Note: the PDK is modified. The flow below ran on ASAP7 with modified .lib files, in which the cells' delays, pin capacitances and power were randomly rescaled. The results are therefore not those of the original ASAP7. The other PDK files (.lef, .gds, wire RC) are unchanged.

`src/rtl/stream_dot_accumulator.sv`:
```
// Streaming signed multiply-accumulate: one operand pair per valid cycle,
// one dot product per NUM_BANDS accepted pairs, no backpressure.
module stream_dot_accumulator #(
    parameter int DATA_WIDTH   = 16,
    parameter int ACC_WIDTH    = 48,
    parameter int NUM_BANDS    = 8,
    parameter int MULT_LATENCY = 2
) (
    input  logic                         clk,
    input  logic                         rst,
    input  logic                         in_valid,
    input  logic signed [DATA_WIDTH-1:0] in_a,
    input  logic signed [DATA_WIDTH-1:0] in_b,
    output logic                         out_valid,
    output logic signed [ACC_WIDTH-1:0]  out_data,
    output logic                         busy
);

    localparam int PROD_W = 2 * DATA_WIDTH;
    localparam int CNT_W  = (NUM_BANDS > 1) ? $clog2(NUM_BANDS) : 1;
    localparam logic [CNT_W-1:0] LAST_BAND = CNT_W'(NUM_BANDS - 1);

    if (ACC_WIDTH < PROD_W + $clog2(NUM_BANDS)) begin : g_acc_width_chk
        $error("ACC_WIDTH too small for DATA_WIDTH and NUM_BANDS");
    end
    if (NUM_BANDS < 1) begin : g_bands_chk
        $error("NUM_BANDS must be at least 1");
    end
    if (MULT_LATENCY < 1) begin : g_lat_chk
        $error("MULT_LATENCY must be at least 1");
    end

    logic [CNT_W-1:0] band_cnt_q, band_cnt_d;
    logic             is_first, is_last;

    logic signed [PROD_W-1:0] a_ext, b_ext, mul;

    logic signed [PROD_W-1:0] prod_q [MULT_LATENCY];
    logic [MULT_LATENCY-1:0]  vld_q, first_q, last_q;

    logic signed [ACC_WIDTH-1:0] p_ext, sum;
    logic signed [ACC_WIDTH-1:0] acc_q, acc_d;
    logic signed [ACC_WIDTH-1:0] out_data_q, out_data_d;
    logic                        out_valid_q, out_valid_d;

    assign is_first = (band_cnt_q == '0);
    assign is_last  = (band_cnt_q == LAST_BAND);

    always_comb begin
        band_cnt_d = band_cnt_q;
        if (in_valid) begin
            band_cnt_d = is_last ? '0 : band_cnt_q + 1'b1;
        end
    end

    // Operands widened first so the multiply is evaluated at full product width.
    assign a_ext = in_a;
    assign b_ext = in_b;
    assign mul   = a_ext * b_ext;

    always_ff @(posedge clk) begin
        if (rst) begin
            band_cnt_q <= '0;
            vld_q      <= '0;
            first_q    <= '0;
            last_q     <= '0;
            for (int unsigned i = 0; i < MULT_LATENCY; i++) begin
                prod_q[i] <= '0;
            end
        end else begin
            band_cnt_q <= band_cnt_d;
            vld_q[0]   <= in_valid;
            first_q[0] <= in_valid & is_first;
            last_q[0]  <= in_valid & is_last;
            prod_q[0]  <= mul;
            for (int unsigned i = 1; i < MULT_LATENCY; i++) begin
                vld_q[i]   <= vld_q[i-1];
                first_q[i] <= first_q[i-1];
                last_q[i]  <= last_q[i-1];
                prod_q[i]  <= prod_q[i-1];
            end
        end
    end

    assign p_ext = ACC_WIDTH'(prod_q[MULT_LATENCY-1]);
    assign sum   = first_q[MULT_LATENCY-1] ? p_ext : acc_q + p_ext;

    always_comb begin
        acc_d       = acc_q;
        out_data_d  = out_data_q;
        out_valid_d = 1'b0;
        if (vld_q[MULT_LATENCY-1]) begin
            acc_d = sum;
            if (last_q[MULT_LATENCY-1]) begin
                out_data_d  = sum;
                out_valid_d = 1'b1;
            end
        end
    end

    always_ff @(posedge clk) begin
        if (rst) begin
            acc_q       <= '0;
            out_data_q  <= '0;
            out_valid_q <= 1'b0;
        end else begin
            acc_q       <= acc_d;
            out_data_q  <= out_data_d;
            out_valid_q <= out_valid_d;
        end
    end

    assign out_valid = out_valid_q;
    assign out_data  = out_data_q;
    assign busy      = (band_cnt_q != '0) || (|vld_q);

endmodule

```
`config.mk`:
```
export PLATFORM = asap7
export DESIGN_NAME = stream_dot_accumulator
export DESIGN_NICKNAME = d
export VERILOG_FILES = /design/src/rtl/stream_dot_accumulator.sv
export SDC_FILE = /design/constraint.sdc
export NUM_CORES = 1
export LEC_CHECK = 0
export BUFFER_PORTS_ARGS = -buffer_cell BUFx2_ASAP7_75t_R
export CAP_MARGIN = 20
export CELL_PAD_IN_SITES_DETAIL_PLACEMENT = 1
export CELL_PAD_IN_SITES_GLOBAL_PLACEMENT = 1
export CORE_MARGIN = 1.2
export CORE_UTILIZATION = 30
export CORNER = WC
export DETAILED_ROUTE_END_ITERATION = 12
export PLACE_DENSITY_LB_ADDON = 0.15
export SLEW_MARGIN = 10
export SYNTH_ARGS = -nofsm -noshare
export SYNTH_HDL_FRONTEND = slang
export SYNTH_SLANG_ARGS = --single-unit
export WC_NLDM_LIB_FILES = /design/modified/asap7sc7p5t_AO_RVT_SS_nldm_211120.lib /design/modified/asap7sc7p5t_INVBUF_RVT_SS_nldm_220122.lib /design/modified/asap7sc7p5t_OA_RVT_SS_nldm_211120.lib /design/modified/asap7sc7p5t_SIMPLE_RVT_SS_nldm_211120.lib /design/modified/asap7sc7p5t_SEQ_RVT_SS_nldm_220123.lib
```
`constraint.sdc`:
```
# times in ps, capacitances in fF
create_clock -name clk -period 2690 [get_ports clk]
set_clock_uncertainty 10 [all_clocks]
set_input_delay 134.5 -clock clk [delete_from_list [all_inputs] [get_ports clk]]
set_output_delay 134.5 -clock clk [all_outputs]
set_load 10 [all_outputs]
```
`asap7_excerpts/config.mk`:
```
# Excerpt of asap7/config.mk
# The design's config.mk overrides what is set with ?=.
export DONT_USE_CELLS          = *x1p*_ASAP7* *xp*_ASAP7*
export DONT_USE_CELLS          += SDF* ICG*
export MIN_ROUTING_LAYER       ?= M2
export MIN_CLK_ROUTING_LAYER   ?= M4
export MAX_ROUTING_LAYER       ?= M7
```
`asap7_excerpts/tech.lef`:
```
# Excerpt of asap7/lef/asap7_tech_1x_201209.lef
LAYER M2
  TYPE ROUTING ;
  DIRECTION HORIZONTAL ;
  WIDTH 0.018 ;
  PITCH 0.045 0.036 ;
END M2
LAYER M3
  TYPE ROUTING ;
  DIRECTION VERTICAL ;
  PITCH 0.036 ;
  WIDTH 0.018 ;
END M3
LAYER M4
  TYPE ROUTING ;
  DIRECTION HORIZONTAL ;
  PITCH 0.048 ;
  WIDTH 0.024 ;
END M4
LAYER M5
  TYPE ROUTING ;
  DIRECTION VERTICAL ;
  PITCH 0.048 ;
  WIDTH 0.024 ;
END M5
LAYER M6
  TYPE ROUTING ;
  DIRECTION HORIZONTAL ;
  PITCH 0.064 ;
  WIDTH 0.032 ;
END M6
LAYER M7
  TYPE ROUTING ;
  DIRECTION VERTICAL ;
  PITCH 0.064 ;
  WIDTH 0.032 ;
  TYPE ROUTING ;
  DIRECTION VERTICAL ;
END M7
# Excerpt of asap7/lef/asap7sc7p5t_28_R_1x_220121a.lef
SITE asap7sc7p5t
  CLASS CORE ;
  SIZE 0.054 BY 0.270 ;
END asap7sc7p5t
```
`asap7_excerpts/setRC.tcl`:
```
# Excerpt of asap7/setRC.tcl
# kohm/um and fF/um, for estimates until the routed wires are extracted.
set_layer_rc -layer M2 -resistance 4.62311E-02 -capacitance 1.84542E-01
set_layer_rc -layer M3 -resistance 3.63251E-02 -capacitance 1.53955E-01
set_layer_rc -layer M4 -resistance 2.03083E-02 -capacitance 1.89434E-01
set_layer_rc -layer M5 -resistance 1.93005E-02 -capacitance 1.71593E-01
set_layer_rc -layer M6 -resistance 1.18619E-02 -capacitance 1.76146E-01
set_layer_rc -layer M7 -resistance 1.25311E-02 -capacitance 1.47030E-01
set_wire_rc -signal -resistance 3.23151E-02 -capacitance 1.73323E-01
set_wire_rc -clock -resistance 5.13971E-02 -capacitance 1.44549E-01
```
`asap7_excerpts/modified/cells.lib`:
```
/* Modified .lib (not the original ASAP7 values) */
/* Excerpt of the modified library that the flow read. It holds, for a selection of cell families,
   the type with the most total area after synthesis of the first run. It also covers part of the
   worst setup path after layout of the first run. Delay tables are given for some arcs of that
   path, cut to the rows and columns near its slews and loads. Where several tables fit an arc's
   edges, the slowest sets its delay; tables that set no delay on this path are left out. Further
   tables are examples, with their first few index points only. Units and nominal conditions, the
   same in each file, are given once. Other cells, attributes and tables are omitted. */
/* /design/modified/asap7sc7p5t_AO_RVT_SS_nldm_211120.lib (modified) */
library (asap7sc7p5t_AO_RVT_SS_nldm_211120) {
  delay_model : table_lookup;
  capacitive_load_unit (1,ff);
  leakage_power_unit : "1pW";
  time_unit : "1ps";
  voltage_unit : "1V";
  nom_voltage : 0.63;
  lu_table_template (delay_template_7x7_x1) {
    variable_1 : input_net_transition;
    variable_2 : total_output_net_capacitance;
  }
  cell (AO21x1_ASAP7_75t_R) {
    area : 0.08748;
    leakage_power () {
      value : 765.874;
    }
    pin (Y) {
      direction : output;
      function : "(A1 * A2) + (B)";
      timing () {
        related_pin : "A1";
        timing_sense : positive_unate;
        timing_type : combinational;
        cell_rise (delay_template_7x7_x1) {
          index_1 ("5, 10");
          index_2 ("0.72, 1.44");
          values ( \
            "38.5127, 46.708", \
            "40.4835, 48.6837" \
          );
        }
      }
    }
    pin (A1) {
      direction : input;
      capacitance : 0.715163;
    }
    pin (A2) {
      direction : input;
      capacitance : 0.73427;
    }
    pin (B) {
      direction : input;
      capacitance : 0.735506;
    }
  }
}
/* /design/modified/asap7sc7p5t_INVBUF_RVT_SS_nldm_220122.lib (modified) */
library (asap7sc7p5t_INVBUF_RVT_SS_nldm_211120) {
  lu_table_template (delay_template_7x7_x1) {
    variable_1 : input_net_transition;
    variable_2 : total_output_net_capacitance;
  }
  cell (BUFx2_ASAP7_75t_R) {
    area : 0.0729;
    leakage_power () {
      value : 1603.02;
    }
    pin (Y) {
      direction : output;
      function : "A";
      timing () {
        related_pin : "A";
        timing_sense : positive_unate;
        timing_type : combinational;
        cell_fall (delay_template_7x7_x1) {
          index_1 ("80, 160");
          index_2 ("5.76, 11.52");
          values ( \
            "64.8648, 79.5914", \
            "80.4887, 95.5946" \
          );
        }
      }
    }
    pin (A) {
      direction : input;
      capacitance : 0.72936;
    }
  }
  cell (INVx1_ASAP7_75t_R) {
    area : 0.04374;
    leakage_power () {
      value : 297.006;
    }
    pin (Y) {
      direction : output;
      function : "!A";
      timing () {
        related_pin : "A";
        timing_sense : negative_unate;
        timing_type : combinational;
        cell_fall (delay_template_7x7_x1) {
          index_1 ("40, 80, 160");
          index_2 ("1.44, 2.88, 5.76");
          values ( \
            "29.6522, 40.2245, 57.7994", \
            "40.6412, 55.475, 77.2934", \
            "55.2759, 75.7164, 106.687" \
          );
        }
      }
    }
    pin (A) {
      direction : input;
      capacitance : 0.827635;
    }
  }
}
/* /design/modified/asap7sc7p5t_OA_RVT_SS_nldm_211120.lib (modified) */
library (asap7sc7p5t_OA_RVT_SS_nldm_211120) {
  lu_table_template (delay_template_7x7_x1) {
    variable_1 : input_net_transition;
    variable_2 : total_output_net_capacitance;
  }
  cell (OA211x2_ASAP7_75t_R) {
    area : 0.11664;
    pin (Y) {
      direction : output;
      function : "(A1 * B * C) + (A2 * B * C)";
      timing () {
        related_pin : "A2";
        timing_sense : positive_unate;
        timing_type : combinational;
        cell_fall (delay_template_7x7_x1) {
          index_1 ("20, 40, 80");
          index_2 ("2.88, 5.76");
          values ( \
            "59.7251, 69.6376", \
            "65.6374, 75.5352", \
            "78.163, 88.0875" \
          );
        }
      }
    }
    pin (A1) {
      direction : input;
      capacitance : 0.515871;
    }
    pin (A2) {
      direction : input;
      capacitance : 0.548799;
    }
    pin (B) {
      direction : input;
      capacitance : 0.416034;
    }
    pin (C) {
      direction : input;
      capacitance : 0.427678;
    }
  }
  cell (OA21x2_ASAP7_75t_R) {
    area : 0.10206;
    leakage_power () {
      value : 998.272;
    }
    pin (Y) {
      direction : output;
      function : "(A1 * B) + (A2 * B)";
    }
    pin (A1) {
      direction : input;
      capacitance : 0.584826;
    }
    pin (A2) {
      direction : input;
      capacitance : 0.618933;
    }
    pin (B) {
      direction : input;
      capacitance : 0.606033;
    }
  }
}
/* /design/modified/asap7sc7p5t_SIMPLE_RVT_SS_nldm_211120.lib (modified) */
library (asap7sc7p5t_SIMPLE_RVT_SS_nldm_211120) {
  lu_table_template (delay_template_7x7_x1) {
    variable_1 : input_net_transition;
    variable_2 : total_output_net_capacitance;
  }
  power_lut_template (power_template_7x7_x1) {
    variable_1 : input_transition_time;
    variable_2 : total_output_net_capacitance;
  }
  cell (AND2x2_ASAP7_75t_R) {
    area : 0.08748;
    leakage_power () {
      value : 880.799;
    }
    pin (Y) {
      direction : output;
      function : "(A * B)";
      timing () {
        related_pin : "B";
        timing_sense : positive_unate;
        timing_type : combinational;
        cell_rise (delay_template_7x7_x1) {
          index_1 ("10, 20, 40, 80, 160");
          index_2 ("1.44, 2.88, 5.76");
          values ( \
            "29.3458, 34.9711, 44.8515", \
            "32.5338, 38.1436, 48.0586", \
            "38.763, 44.3499, 54.2431", \
            "47.8849, 53.6368, 63.7198", \
            "60.4258, 66.4102, 76.3221" \
          );
        }
      }
      internal_power () {
        related_pin : "B";
        rise_power (power_template_7x7_x1) {
          index_1 ("5, 10");
          index_2 ("1.44, 2.88");
          values ( \
            "0.115244, 0.120265", \
            "0.113834, 0.118523" \
          );
        }
      }
    }
    pin (A) {
      direction : input;
      capacitance : 0.58622;
    }
    pin (B) {
      direction : input;
      capacitance : 0.642408;
    }
  }
  cell (FAx1_ASAP7_75t_R) {
    area : 0.20412;
    leakage_power () {
      value : 1092.15;
    }
    pin (CON) {
      direction : output;
      function : "(!A * !B) + (!A * !CI) + (!B * !CI)";
      internal_power () {
        related_pin : "CI";
        when : "(!A * B)";
        rise_power (power_template_7x7_x1) {
          index_1 ("5, 10, 20");
          index_2 ("0.72, 1.44, 2.88");
          values ( \
            "0.164031, 0.164615, 0.165384", \
            "0.163031, 0.16404, 0.165001", \
            "0.160491, 0.161748, 0.163279" \
          );
        }
      }
    }
    pin (SN) {
      direction : output;
      function : "(A * B * !CI) + (A * !B * CI) + (!A * B * CI) + (!A * !B * !CI)";
      timing () {
        related_pin : "CON";
        timing_sense : negative_unate;
        timing_type : combinational_fall;
        when : "(A * B * !CI)";
        cell_fall (delay_template_7x7_x1) {
          index_1 ("80, 160, 320");
          index_2 ("0.72, 1.44, 2.88");
          values ( \
            "52.5385, 66.4436, 88.2261", \
            "69.5242, 89.04, 119.081", \
            "92.5131, 119.342, 161.485" \
          );
        }
      }
    }
    pin (A) {
      direction : input;
      capacitance : 2.38762;
    }
    pin (B) {
      direction : input;
      capacitance : 2.61247;
    }
    pin (CI) {
      direction : input;
      capacitance : 1.98246;
    }
  }
  cell (NAND2x1_ASAP7_75t_R) {
    area : 0.08748;
    leakage_power () {
      value : 836.318;
    }
    pin (Y) {
      direction : output;
      function : "(!A) + (!B)";
      timing () {
        related_pin : "A";
        timing_sense : negative_unate;
        timing_type : combinational;
        cell_rise (delay_template_7x7_x1) {
          index_1 ("5, 10");
          index_2 ("0.72, 1.44, 2.88");
          values ( \
            "21.1347, 27.8362, 40.9569", \
            "23.4562, 30.2152, 43.3903" \
          );
        }
      }
    }
    pin (A) {
      direction : input;
      capacitance : 1.06363;
    }
    pin (B) {
      direction : input;
      capacitance : 1.06311;
    }
  }
  cell (NOR2x1_ASAP7_75t_R) {
    area : 0.08748;
    leakage_power () {
      value : 581.588;
    }
    pin (Y) {
      direction : output;
      function : "(!A * !B)";
      timing () {
        related_pin : "A";
        timing_sense : negative_unate;
        timing_type : combinational;
        cell_rise (delay_template_7x7_x1) {
          index_1 ("20, 40, 80");
          index_2 ("0.72, 1.44, 2.88");
          values ( \
            "23.0027, 28.9023, 40.5181", \
            "27.8696, 34.8856, 47.0896", \
            "33.5703, 42.4729, 57.0751" \
          );
        }
      }
    }
    pin (A) {
      direction : input;
      capacitance : 1.34449;
    }
    pin (B) {
      direction : input;
      capacitance : 1.36659;
    }
  }
  cell (OR2x2_ASAP7_75t_R) {
    area : 0.08748;
    leakage_power () {
      value : 712.447;
    }
    pin (Y) {
      direction : output;
      function : "(A) + (B)";
      timing () {
        related_pin : "A";
        timing_sense : positive_unate;
        timing_type : combinational;
        cell_fall (delay_template_7x7_x1) {
          index_1 ("20, 40");
          index_2 ("1.44, 2.88, 5.76");
          values ( \
            "53.9942, 61.1694, 72.9685", \
            "60.6683, 67.7979, 79.6639" \
          );
        }
      }
    }
    pin (A) {
      direction : input;
      capacitance : 0.55345;
    }
    pin (B) {
      direction : input;
      capacitance : 0.569581;
    }
  }
  cell (XNOR2x2_ASAP7_75t_R) {
    area : 0.16038;
    leakage_power () {
      value : 2066.37;
    }
    pin (Y) {
      direction : output;
      function : "(A * B) + (!A * !B)";
    }
    pin (A) {
      direction : input;
      capacitance : 1.3172;
    }
    pin (B) {
      direction : input;
      capacitance : 1.25383;
    }
  }
  cell (XOR2x2_ASAP7_75t_R) {
    area : 0.16038;
    pin (Y) {
      direction : output;
      function : "(A * !B) + (!A * B)";
      timing () {
        related_pin : "A";
        timing_sense : positive_unate;
        timing_type : combinational;
        when : "!B";
        cell_fall (delay_template_7x7_x1) {
          index_1 ("80, 160, 320");
          index_2 ("1.44, 2.88");
          values ( \
            "81.0172, 88.4732", \
            "101.6, 109.485", \
            "129.164, 137.997" \
          );
        }
      }
    }
    pin (A) {
      direction : input;
      capacitance : 1.23699;
    }
    pin (B) {
      direction : input;
      capacitance : 1.31569;
    }
  }
}
/* /design/modified/asap7sc7p5t_SEQ_RVT_SS_nldm_220123.lib (modified) */
library (asap7sc7p5t_SEQ_RVT_SS_nldm_220123) {
  lu_table_template (delay_template_7x7) {
    variable_1 : input_net_transition;
    variable_2 : total_output_net_capacitance;
  }
  power_lut_template (passive_power_template_7x1) {
    variable_1 : input_transition_time;
  }
  cell (DFFHQNx1_ASAP7_75t_R) {
    area : 0.2916;
    leakage_power () {
      value : 1322.26;
    }
    pin (QN) {
      direction : output;
      function : "IQN";
      timing () {
        related_pin : "CLK";
        timing_sense : non_unate;
        timing_type : rising_edge;
        cell_rise (delay_template_7x7) {
          index_1 ("5, 10");
          index_2 ("0.72, 1.44");
          values ( \
            "78.5386, 87.2496", \
            "80.5986, 89.3036" \
          );
        }
      }
    }
    pin (CLK) {
      direction : input;
      capacitance : 0.500235;
      internal_power () {
        when : "(!D * !QN)";
        fall_power (passive_power_template_7x1) {
          index_1 ("5, 10, 20");
          values ( \
            "0.383607, 0.381819, 0.378337" \
          );
        }
      }
    }
    pin (D) {
      direction : input;
      capacitance : 0.587693;
    }
    ff (IQN,IQNN) {
      clocked_on : "CLK";
      next_state : "!D";
    }
  }
}
```
The following results are with the modified .lib, not the original.
# Yosys cells after proc, flatten, opt, wreduce, memory -nomap -nowiden
# Memory sizes are Yosys's and may differ from the RTL's.
# Index checks and enable logic that the tools add are counted.
[classes] mux=8 n_mul=1 eq_ne=1 n_reduce_logical=6 n_bitwise=5 add_sub_neg=2
[op_table] operator="2-to-1 mux 32 bit" n=2
[op_table] operator="adder 48 x 32 -> 48 bit" n=1
[op_table] operator="2-to-1 mux 48 bit" n=1
[op_table] operator="multiplier 16 x 16 -> 32 bit" n=1
[op_table] operator="2-to-1 mux 1 bit" n=4
[op_table] operator="OR reduction 2 bit" n=2
[op_table] operator="adder 3 x 1 -> 3 bit, second input constant" n=1
[op_table] operator="equality test 3 bit, second input constant" n=1
[op_table] operator="zero test 3 bit" n=1
[op_table] operator="2-to-1 mux 3 bit" n=1
[op_table] operator="nonzero test 3 bit" n=1
[op_table] operator="bitwise AND 1 bit" n=2
[op_table] operator="bitwise OR 1 bit" n=2
[op_table] operator="AND reduction 2 bit" n=1
[op_table] operator="logical OR 1 bit" n=1
[op_table] operator="NOT 1 bit" n=1
[totals] ff_bits=106 mem_bits_rw=64 n_memories=1
[mem_list] memory="prod_q" depth=2 word_bits=32 read_ports=2 rd_clocked_by_memory_dff=0 write_ports=2 line="38" rtl="logic signed [PROD_W-1:0] prod_q [MULT_LATENCY];"

# Longest topological paths before layout
# Gate-level depths: netlist of the first run.
[logic_depth] depth_word=3 ltp_mapped=29

# Worst setup path after synthesis of the first run
# Ideal clock, no wire load.
[synth_timing] path_type="input-to-reg" startpoint="input port in_a[0]" endpoint="memory prod_q[0][30] (netlist bit)" cell_stages=25 path_buffers=2 t_arrival_ps=2495.7 setup_ps=32.2 path_slack_ps=152.1 path_cell_list="BUFx2 BUFx2 AND2x2 FAx1 INVx1 FAx1 NOR2x1 FAx1 XOR2x2 FAx1 INVx1 FAx1 MAJx2 MAJx2 OA211x2 OA31x2 OA21x2 OA222x2 OA222x2 OA222x2 OR2x2 OA21x2 OA21x2 XNOR2x2 AND2x2"
[synth_lines] element="from (decl)" line="12" rtl="input logic signed [DATA_WIDTH-1:0] in_a,"
[synth_lines] element="to (decl)" line="38"

# The excerpt's cells in the synthesized netlist of the first run
[synth_cells_by_type] lib_cell="DFFHQNx1" n=170 area_um2=49.572
[synth_cells_by_type] lib_cell="FAx1" n=235 area_um2=47.968
[synth_cells_by_type] lib_cell="AND2x2" n=360 area_um2=31.493
[synth_cells_by_type] lib_cell="XNOR2x2" n=156 area_um2=25.019
[synth_cells_by_type] lib_cell="INVx1" n=475 area_um2=20.776
[synth_cells_by_type] lib_cell="NOR2x1" n=158 area_um2=13.822
[synth_cells_by_type] lib_cell="XOR2x2" n=85 area_um2=13.632
[synth_cells_by_type] lib_cell="NAND2x1" n=121 area_um2=10.585
[synth_cells_by_type] lib_cell="BUFx2" n=123 area_um2=8.967
[synth_cells_by_type] lib_cell="AO21x1" n=77 area_um2=6.736
[synth_cells_by_type] lib_cell="OA21x2" n=66 area_um2=6.736
[synth_cells_by_type] lib_cell="OA211x2" n=53 area_um2=6.182
[synth_cells_by_type] lib_cell="OR2x2" n=61 area_um2=5.336
[synth_cells_by_type] lib_cell="types not in the excerpt (28)" n=322 area_um2=38.360
[synth_cells_by_type] lib_cell="all cells" n=2462 area_um2=285.185

# Worst setup path after layout of the first run, arc by arc
# Extracted parasitics: loads include the wires, and delays are computed at the effective capacitance, not at the whole load.
[layout_path_start] path_type="input-to-reg" input_arrival_ps=134.5
[layout_arcs] lib_cell="BUFx2" arc="A->Y" edge_in_out="rise->rise" input_wire_delay_ps=0.1 in_slew_ps=0.3 load_fF=3.90 arc_delay_ps=31.0
[layout_arcs] lib_cell="BUFx2" arc="A->Y" edge_in_out="rise->rise" input_wire_delay_ps=1.5 in_slew_ps=35.8 load_fF=18.99 arc_delay_ps=90.7
[layout_arcs] lib_cell="AND2x2" arc="B->Y" edge_in_out="rise->rise" input_wire_delay_ps=5.1 in_slew_ps=151.9 load_fF=2.03 arc_delay_ps=61.5
[layout_arcs] lib_cell="FAx1" arc="CI->CON" edge_in_out="rise->fall" input_wire_delay_ps=0.1 in_slew_ps=26.5 load_fF=0.98 arc_delay_ps=48.3
[layout_arcs] lib_cell="FAx1" arc="CON->SN" edge_in_out="fall->rise" input_wire_delay_ps=0.0 in_slew_ps=63.7 load_fF=1.02 arc_delay_ps=60.2
[layout_arcs] lib_cell="INVx1" arc="A->Y" edge_in_out="rise->fall" input_wire_delay_ps=0.1 in_slew_ps=113.4 load_fF=2.45 arc_delay_ps=58.7
[layout_arcs] lib_cell="FAx1" arc="A->CON" edge_in_out="fall->rise" input_wire_delay_ps=0.1 in_slew_ps=65.3 load_fF=2.58 arc_delay_ps=113.9
[layout_arcs] lib_cell="FAx1" arc="CON->SN" edge_in_out="rise->fall" input_wire_delay_ps=0.0 in_slew_ps=176.2 load_fF=1.21 arc_delay_ps=85.7
[layout_arcs] lib_cell="BUFx2" arc="A->Y" edge_in_out="fall->fall" input_wire_delay_ps=0.1 in_slew_ps=106.0 load_fF=6.38 arc_delay_ps=71.3
[layout_arcs] lib_cell="NOR2x1" arc="A->Y" edge_in_out="fall->rise" input_wire_delay_ps=0.3 in_slew_ps=43.0 load_fF=2.70 arc_delay_ps=46.2
[layout_arcs] lib_cell="FAx1" arc="B->SN" edge_in_out="rise->fall" input_wire_delay_ps=0.2 in_slew_ps=62.5 load_fF=2.73 arc_delay_ps=221.3
[layout_arcs] lib_cell="XOR2x2" arc="A->Y" edge_in_out="fall->fall" input_wire_delay_ps=0.2 in_slew_ps=218.3 load_fF=2.64 arc_delay_ps=118.4
[layout_arcs] lib_cell="[... 5 more ...]"
[layout_arcs] lib_cell="MAJx2" arc="C->Y" edge_in_out="fall->fall" input_wire_delay_ps=0.2 in_slew_ps=39.2 load_fF=2.04 arc_delay_ps=86.8
[layout_arcs] lib_cell="OA211x2" arc="A2->Y" edge_in_out="fall->fall" input_wire_delay_ps=0.1 in_slew_ps=43.4 load_fF=3.53 arc_delay_ps=68.7
[layout_arcs] lib_cell="OA31x2" arc="A1->Y" edge_in_out="fall->fall" input_wire_delay_ps=0.5 in_slew_ps=36.2 load_fF=3.00 arc_delay_ps=49.9
[layout_arcs] lib_cell="OA21x2" arc="A1->Y" edge_in_out="fall->fall" input_wire_delay_ps=0.4 in_slew_ps=29.3 load_fF=1.39 arc_delay_ps=42.7
[layout_arcs] lib_cell="OA222x2" arc="B1->Y" edge_in_out="fall->fall" input_wire_delay_ps=0.2 in_slew_ps=17.8 load_fF=1.42 arc_delay_ps=50.3
[layout_arcs] lib_cell="OA222x2" arc="C1->Y" edge_in_out="fall->fall" input_wire_delay_ps=0.1 in_slew_ps=25.7 load_fF=2.60 arc_delay_ps=60.3
[layout_arcs] lib_cell="OA222x2" arc="C1->Y" edge_in_out="fall->fall" input_wire_delay_ps=0.2 in_slew_ps=32.1 load_fF=0.66 arc_delay_ps=53.7
[layout_arcs] lib_cell="OR2x2" arc="A->Y" edge_in_out="fall->fall" input_wire_delay_ps=0.1 in_slew_ps=21.2 load_fF=2.02 arc_delay_ps=57.2
[layout_arcs] lib_cell="OA21x2" arc="A2->Y" edge_in_out="fall->fall" input_wire_delay_ps=0.2 in_slew_ps=28.3 load_fF=1.92 arc_delay_ps=45.4
[layout_arcs] lib_cell="OA21x2" arc="A2->Y" edge_in_out="fall->fall" input_wire_delay_ps=0.2 in_slew_ps=20.9 load_fF=1.31 arc_delay_ps=40.8
[layout_arcs] lib_cell="XNOR2x2" arc="B->Y" edge_in_out="fall->rise" input_wire_delay_ps=0.1 in_slew_ps=17.5 load_fF=0.67 arc_delay_ps=56.6
[layout_arcs] lib_cell="AND2x2" arc="B->Y" edge_in_out="rise->rise" input_wire_delay_ps=0.0 in_slew_ps=19.2 load_fF=0.66 arc_delay_ps=29.2
[layout_path_end] t_arrival_ps=2405.1 required_ps=2782.3 path_slack_ps=377.2

The following results are with the modified .lib, not the original.
==> results.json, run 1 <==
{
  "status": "finished, final reports clean",
  "syn_nets": 2732,
  "numCtsBuffers": 17,
  "grt_max_degree": 62,
  "hold_class": "input port to register",
  "grt.total_usage_pct": 7.057,
  "die_x_um": 33.23,
  "wl_m4_um": 252,
  "worstPathArrival_ps": 2405,
  "layout-drive-gt1-share_pct": 42.25,
  "cp_top_family": "adder cells",
  "die-area_um2": 1104,
  "yosysSeqAreaShare_pct": 17.38,
  "path_clk_slew_ps": 24,
  "dr_wl_m3_um": 3244,
  "cts_buffer_depth": 2,
  "ios": 85,
  "core_area_um2": 939.1,
  "cellPowerDensity_nw_per_um2": 3104,
  "ctsResizeCount": 0,
  "period_minus_slack_ps": 2313,
  "seq_area_um2": 49.64,
  "firstDrtPassIters": 4,
  "wl_um": 6348,
  "syn2layout_area_growth_pct": 6.462,
  "wl_per_cell_um": 2.262,
  "die_h_um": 33.23,
  "drt_iter0_drc": 349,
  "cts_tree": "built",
  "path_buf_inv": 5,
  "cts_setup_buffers": 0,
  "yosysWarnings": 1,
  "crit_path_max_incr_delay_ps": 265,
  "p_leak_nw": 1826,
  "htree_levels": 4,
  "ys_ff_latch": 170,
  "hold_slack_ps": 13.67,
  "multi_input_area_um2": 205.7,
  "fillers": 5434,
  "power_w": 0.0009424,
  "clock.fmax_ghz": 0.4324,
  "placed_cell_area_um2": 295.1,
  "cts_hold_buffers": 0,
  "critPathKind": "input port to register",
  "cp.required_ps": 2782,
  "hold_viol_final": 0,
  "drc": 0,
  "grt_pass1_wl_um": 10110,
  "vias": 18660,
  "fin_setup_tns_ps": 0,
  "grt_overflow": 0,
  "period_share_pct": 85.98,
  "ctsRootBufferMaster": "BUFx8",
  "layout.nets": 2780,
  "row_count": 113,
  "synth_async_sr_flop_share_pct": 0,
  "yosysUniqueCellTypes": 41,
  "netlist.area_leader.share_pct": 17.38,
  "path_max_fanout": 18,
  "syn_area_um2": 285.2,
  "setup_viol": 0,
  "syn_avg_cell_area_um2": 0.1158,
  "endpoint_kind": "register",
  "ir_worst_vdd_uv": 1965,
  "max_cap_violations": 0,
  "wl_m2_um": 2773,
  "synth_top_cells_by_count": "INVx1, AND2x2, FAx1",
  "clock_latency_ps": 148,
  "relSlewSlack_pct": 14.77,
  "rsz0062_at_grt": "false",
  "startpoint_type": "input port",
  "cpMostUsedCell": "FAx1",
  "slew_viol_final": 0,
  "ys_top_cells_by_area": "DFFHQNx1, FAx1, AND2x2, XNOR2x2, INVx1",
  "synth_ff_type": "DFFHQNx1",
  "yosysMostFrequentCell": "INVx1",
  "numPortBuffers": 84,
  "start_util_pct": 30.37,
  "synth_cells": 2462,
  "synth_top_cell_by_area": "DFFHQNx1",
  "tightest_slew_ps": 272.7,
  "antenna_cells": 0,
  "gp_congestion": 0.5608,
  "critPathSlowestCell": "FAx1",
  "cts.sinks": 170,
  "dp_hpwl_um": 5105,
  "final_cell_area_um2": 303.6,
  "viasPerCell": 6.650,
  "grt_pass1_vias": 18697,
  "ant_nets": 0
}
## routing by layer
layer  part of all wire [%]  GRT usage (%)
M2                       44          16.91
M3                       51          14.91
M4                      4.0          1.154
M5                      1.2          1.091
M6                        0              0
M7                        0              0
## cell usage in the layout (no fill, tap or decap), types with 32 or more instances in the layout
cell type and n:
AND3x1 55, NOR2x1 158, OR3x1 32, NAND2x1 121
FAx1 235, XOR2x2 85, AO21x1 76, XNOR2x2 156
MAJx2 69, BUFx2 147, INVx1 470, DFFHQNx1 167
AND2x2 360, OA21x2 66, OR2x2 61, OA211x2 53
## final cells by class
cell class / count / area share, %
multi-input cells: 1692 / 67.75
flip-flops and latches: 170 / 16.35
inverters: 475 / 6.891
repair buffers: 154 / 3.779
well taps: 283 / 2.718
clock buffers: 17 / 1.748
clock inverters: 15 / 0.7587
## power breakdown
group | switching, W | total [W] | internal, W
clock network | 0.0000336 | 0.0000794 | 0.0000457
logic | 0.000410 | 0.000784 | 0.000372
registers | 0.00000968 | 0.0000792 | 0.0000693
total | 0.000453 | 0.000942 | 0.000487
## worst paths after layout
path                      start            end  slack (ps)  depth (start not counted)
setup / recovery        in_b[2]  prod_q[0][30]         377                         26
hold / removal         in_valid       vld_q[0]          14                          2
setup reg to reg  prod_q[0][32]   out_data[46]        1229                         16
hold reg to reg    prod_q[0][4]  prod_q[0][36]          73                          1
## cells by family (layout without fill, tap and decap cells)
kind of cell | Yosys count | in the layout | synth area share (%)
simple gates | 846 | 846 | 26.58
buf+inv | 600 | 661 | 10.49
fa+ha+maj | 304 | 304 | 19.99
compound gates | 299 | 299 | 11.88
xor+xnor | 243 | 243 | 13.68
flops | 170 | 170 | 17.38
## sequential cells by signal, indices dropped and copies added (netlist names)
register	cells
last_q	2
acc_q	48
out_valid	1
out_data	48
band_cnt_q	3
vld_q	2
prod_q	64
first_q	2
## per-stage QoR
step                      setup WS (ps)  cells  utilization, %
after floorplan                   152.1   2462               -
after global placement            195.6   2747           31.31
after detailed placement          164.6   2762           31.43
after CTS                         308.9   2794           32.24
after global routing              263.8   2806           32.33
final                             377.2   2806           32.33
(Power assumes the default switching activity.)
==> run 2: changes to the inputs <==
CORE_UTILIZATION = 50   (was 30)
The following results are with the modified .lib, not the original.
==> run 2 against run 1 <==
Combinational power rose by 0.8%. Routed wire length fell by 12%. Final area fell by 1.3%. Critical path type unchanged.
==> results.json, run 2 (synthesis results as in run 1) <==
{
  "cts_setup_buffers": 0,
  "critPathKind": "input port to register",
  "start_util_pct": 50.98,
  "placed_cell_area_um2": 290.8,
  "ctsRootBufferMaster": "BUFx8",
  "final_cell_area_um2": 299.5,
  "ant_nets": 0,
  "startpoint": "in_a[11]",
  "crit_path_max_incr_delay_ps": 281,
  "largest_reg_flops": 64,
  "period_share_pct": 86.34,
  "cp.required_ps": 2776,
  "dp_hpwl_um": 4518,
  "tightest_slew_ps": 261.5,
  "setup_viol": 0,
  "fin_setup_tns_ps": 0,
  "path_clk_slew_ps": 22,
  "cellPowerDensity_nw_per_um2": 3162,
  "gp_congestion": 0.5965,
  "startpoint_type": "input port",
  "antenna_cells": 0,
  "hold_viol_final": 0,
  "grt_pass1_vias": 18686,
  "path_max_fanout": 17,
  "layout-drive-gt1-share_pct": 42.18,
  "grt_overflow": 0,
  "cp-endpoint": "prod_q[0][30]",
  "relSlewSlack_pct": 18.27,
  "hold_slack_ps": 23.43,
  "cts.sinks": 170,
  "ios": 85,
  "grt_max_degree": 66,
  "drt_iter0_drc": 503,
  "endpoint_kind": "register",
  "ir_worst_vdd_uv": 1854,
  "die_x_um": 26.28,
  "status": "finished, final reports clean",
  "worstPathArrival_ps": 2409,
  "r2r_cells": 16,
  "final_cell_mix": "INVx1, AND2x2, FAx1",
  "ctsResizeCount": 0,
  "regMostFlops": "prod_q",
  "period_minus_slack_ps": 2323,
  "core_area_um2": 559.4,
  "slew_viol_final": 0,
  "cts_tree": "built",
  "clock.fmax_ghz": 0.4305,
  "layout.nets": 2777,
  "firstDrtPassIters": 4,
  "wl_per_cell_um": 2.076,
  "viasPerCell": 6.882,
  "r2r_start": "prod_q[0][32]",
  "rsz0062_at_grt": "false",
  "final_common_cell": "INVx1",
  "wl_m2_um": 2260,
  "numCtsBuffers": 17,
  "dr_wl_m3_um": 2920,
  "p_leak_nw": 1824,
  "max_cap_violations": 0,
  "numPortBuffers": 84,
  "r2r_setup_slack_ps": 1236,
  "grt.total_usage_pct": 9.925,
  "syn2layout_area_growth_pct": 5.031,
  "cpMostUsedCell": "FAx1",
  "die_h_um": 26.28,
  "drc": 0,
  "clock_latency_ps": 136,
  "wl_m4_um": 306,
  "row_count": 87,
  "htree_levels": 4,
  "die-area_um2": 690.7,
  "reg2reg_to": "out_data[46]",
  "vias": 18539,
  "cts_buffer_depth": 2,
  "grt_pass1_wl_um": 9178,
  "hold_class": "input port to register",
  "cts_hold_buffers": 0,
  "wl_um": 5594,
  "critPathSlowestCell": "FAx1"
}
run 2: worst min-delay path by stage:
stage                     depth (start not counted)  slack [ps]             to          from
after floorplan                                   1          82     first_q[1]    first_q[0]
after global placement                            1          82  prod_q[0][33]  prod_q[0][1]
after detailed placement                          1          83  prod_q[0][32]  prod_q[0][0]
after CTS                                         2          17       vld_q[0]      in_valid
after global routing                              2          16       vld_q[0]      in_valid
final                                             2          23       vld_q[0]      in_valid
run 2: routing by layer:
layer / vias to the layer above / GRT usage, % / share of wire, %
M1: 7128 / - / -
M2: 10701 / 23.23 / 40
M3: 619 / 21.50 / 52
M4: 91 / 1.184 / 5.5
M5: 0 / 1.921 / 1.9
M6: 0 / 0 / 0
M7: - / 0 / 0
run 2: cell type report:
| type | instances | area [um^2] |
|---|---|---|
| Clock inverter | 13 | 1.400 |
| Fill cell | 4059 | 259.9 |
| Sequential cell | 170 | 49.64 |
| Inverter | 475 | 20.92 |
| Timing Repair Buffer | 151 | 11.23 |
| Clock buffer | 19 | 5.555 |
| Tap cell | 174 | 5.074 |
| Multi-Input combinational cell | 1692 | 205.7 |
run 2: stage by stage:
step / setup WS (ps) / utilization, % / power [W] / std cells
6_report: 367.3 / 53.55 / 0.0009471 / 2694
2_1_floorplan: 152.1 / - / 0.0007677 / 2462
4_1_cts: 365.7 / 53.23 / 0.0009201 / 2670
3_5_place_dp: 229.2 / 51.99 / 0.0008424 / 2638
5_1_grt: 258.7 / 53.55 / 0.0009900 / 2694
3_3_place_gp: 238.9 / 51.87 / 0.0008253 / 2629
run 2: critical path: cells and delay by family:
family | cells | cell delay [ps]
AOI/OAI and AO/OA | 8 | 408
xor gates and xnor gates | 2 | 175
buffers and inverters | 5 | 317
and+or+nand+nor | 4 | 221
adders and majority gates | 6 | 1143
run 2: report_power, final:
| part | switching [W] | total [W] | internal (W) |
|---|---|---|---|
| clock network | 0.0000315 | 0.0000782 | 0.0000465 |
| logic | 0.000410 | 0.000790 | 0.000378 |
| registers | 0.00000957 | 0.0000791 | 0.0000694 |
==> run 3: changes to the inputs <==
--- a/config.mk
+++ b/config.mk
@@ -15,2 +15,3 @@
 export DETAILED_ROUTE_END_ITERATION = 12
+export HOLD_SLACK_MARGIN = 6.0
 export PLACE_DENSITY_LB_ADDON = 0.15
==> constraint.sdc (replaced) <==
# times in ps, capacitances in fF
create_clock -name clk -period 2980 [get_ports clk]
set_clock_uncertainty 10 [all_clocks]
set_input_delay 447 -clock clk [delete_from_list [all_inputs] [get_ports clk]]
set_output_delay 447 -clock clk [all_outputs]
set_load 10 [all_outputs]
The following results are with the modified .lib, not the original.
==> run 3 against run 2 <==
Hold slack gained 51 ps. Final area increased by 0.26%. Worst setup slack got worse by 43 ps. Sequential cell count stayed put. First-iteration DRC count is 8.0% lower. Global-route usage barely moved. Sequential share of layout area about the same. Via count increased by 0.92%. Critical endpoint is now prod_q[0][31]. Largest cell class unchanged.
==> results.json, run 3 (synthesis results as in run 1) <==
{
  "die_x_um": 26.28,
  "gp_congestion": 0.5900,
  "ios": 85,
  "cpMostUsedCell": "FAx1",
  "tightest_slew_ps": 275.7,
  "drc": 0,
  "cp_top_family": "adder cells",
  "path_clk_slew_ps": 24,
  "grt_max_degree": 68,
  "syn2layout_area_growth_pct": 5.301,
  "cts.sinks": 170,
  "dp_hpwl_um": 4517,
  "startpoint": "in_a[15]",
  "path_buf_inv": 5,
  "period_share_pct": 89.11,
  "dr_wl_m3_um": 2914,
  "hold_viol_final": 0,
  "place_ws_ps": 121.1,
  "htree_levels": 4,
  "layout.nets": 2781,
  "setup_viol": 0,
  "r2r_cells": 16,
  "die-area_um2": 690.7,
  "drt_iter0_drc": 463,
  "cp_cell_sequence": "BUFx2 > NAND2x1 > INVx1 > FAx1 > FAx1 > INVx1 > FAx1 > FAx1 > INVx1 > FAx1 > INVx1 > FAx1 > MAJx2 > MAJx2 > AND2x2 > AO22x1 > OA21x2 > OA21x2",
  "relSlewSlack_pct": 13.85,
  "ctsRootBufferMaster": "BUFx8",
  "core_area_um2": 559.4,
  "slew_viol_final": 0,
  "wl_m2_um": 2275,
  "cts_hold_buffers": 0,
  "clock.fmax_ghz": 0.3766,
  "ctsResizeCount": 0,
  "cp.required_ps": 3083,
  "hold_class": "register to register",
  "fin_setup_tns_ps": 0,
  "endpoint_kind": "register",
  "grt_pass1_wl_um": 9187,
  "layout-drive-gt1-share_pct": 42.27,
  "row_count": 87,
  "startpoint_type": "input port",
  "numPortBuffers": 84,
  "grt_pass1_vias": 18576,
  "worstPathArrival_ps": 2759,
  "setup_slack_ps": 324.5,
  "cellPowerDensity_nw_per_um2": 2857,
  "viasPerCell": 6.935,
  "clock_latency_ps": 138,
  "wl_m4_um": 298,
  "critPathKind": "input port to register",
  "p_leak_nw": 1843,
  "critPathSlowestCell": "FAx1",
  "path_max_fanout": 24,
  "start_util_pct": 50.98,
  "fillers": 4025,
  "die_h_um": 26.28,
  "numCtsBuffers": 17,
  "reg2reg_to": "out_data[46]",
  "cp-endpoint": "prod_q[0][31]",
  "final_common_cell": "INVx1",
  "max_cap_violations": 0,
  "rsz0062_at_grt": "false",
  "crit_path_max_incr_delay_ps": 257,
  "wl_per_cell_um": 2.078,
  "firstDrtPassIters": 4,
  "regMostFlops": "prod_q",
  "antenna_cells": 0,
  "ir_worst_vdd_uv": 1625,
  "wl_um": 5606,
  "grt_overflow": 0,
  "final_cell_mix": "INVx1, AND2x2, FAx1",
  "vias": 18710,
  "ant_nets": 0,
  "cts_buffer_depth": 2,
  "period_minus_slack_ps": 2655,
  "status": "finished, final reports clean",
  "grt.total_usage_pct": 9.921,
  "cts_setup_buffers": 0,
  "cts_tree": "built",
  "r2r_start": "prod_q[0][32]",
  "r2r_setup_slack_ps": 1529,
  "crit_cells": 18,
  "largest_reg_flops": 64
}
run 3: cell type report:
cell class                      count  area (um^2)  area share [%]
Multi-Input combinational cell   1692        205.7           68.50
Tap cell                          174        5.074           1.690
Clock inverter                     11        1.006          0.3350
Sequential cell                   170        49.64           16.53
Clock buffer                       21        6.430           2.141
Inverter                          475        20.92           6.967
Timing Repair Buffer              155        11.52           3.836
run 3: worst register-to-register path: cells and delay by family (launching register included):
| family | cells | stage delay, ps |
|---|---|---|
| compound gates | 6 | 522 |
| xor+xnor | 1 | 70 |
| fa+ha+maj | 3 | 286 |
| buf+inv | 1 | 36 |
| flops | 1 | 116 |
| simple gates | 5 | 381 |
run 3: per-layer routing:
layer | part of all wire, % | track usage (%)
M2 | 41 | 23.43
M3 | 52 | 21.43
M4 | 5.3 | 1.019
M5 | 2.1 | 1.961
M6 | 0 | 0
M7 | 0 | 0
run 3: stage by stage:
step	total power (W)	util, %	area, um^2	instances	hold WS, ps
floorplan	0.0006931	-	285.2	2462	81.73
global placement	0.0007440	51.92	290.4	2633	81.74
detailed placement	0.0007710	52.14	291.7	2650	82.85
CTS	0.0008478	53.47	299.1	2682	74.70
global route	0.0008954	53.68	300.3	2698	76.65
finish	0.0008578	53.68	300.3	2698	74.05
run 3: worst min path at each step:
stage | cells after the start | start | to
after floorplan | 1 | first_q[0] | first_q[1]
after CTS | 1 | first_q[0] | first_q[1]
final | 1 | first_q[0] | first_q[1]
after global placement | 1 | prod_q[0][4] | prod_q[0][36]
after global routing | 1 | prod_q[0][17] | prod_q[0][49]
after detailed placement | 1 | prod_q[0][6] | prod_q[0][38]
run 3: power by group:
| group | internal, W | total [W] | switching (W) |
|---|---|---|---|
| logic | 0.000338 | 0.000710 | 0.000370 |
| registers | 0.0000626 | 0.0000712 | 0.00000843 |
| clock network | 0.0000485 | 0.0000771 | 0.0000284 |
| total | 0.000449 | 0.000858 | 0.000407 |
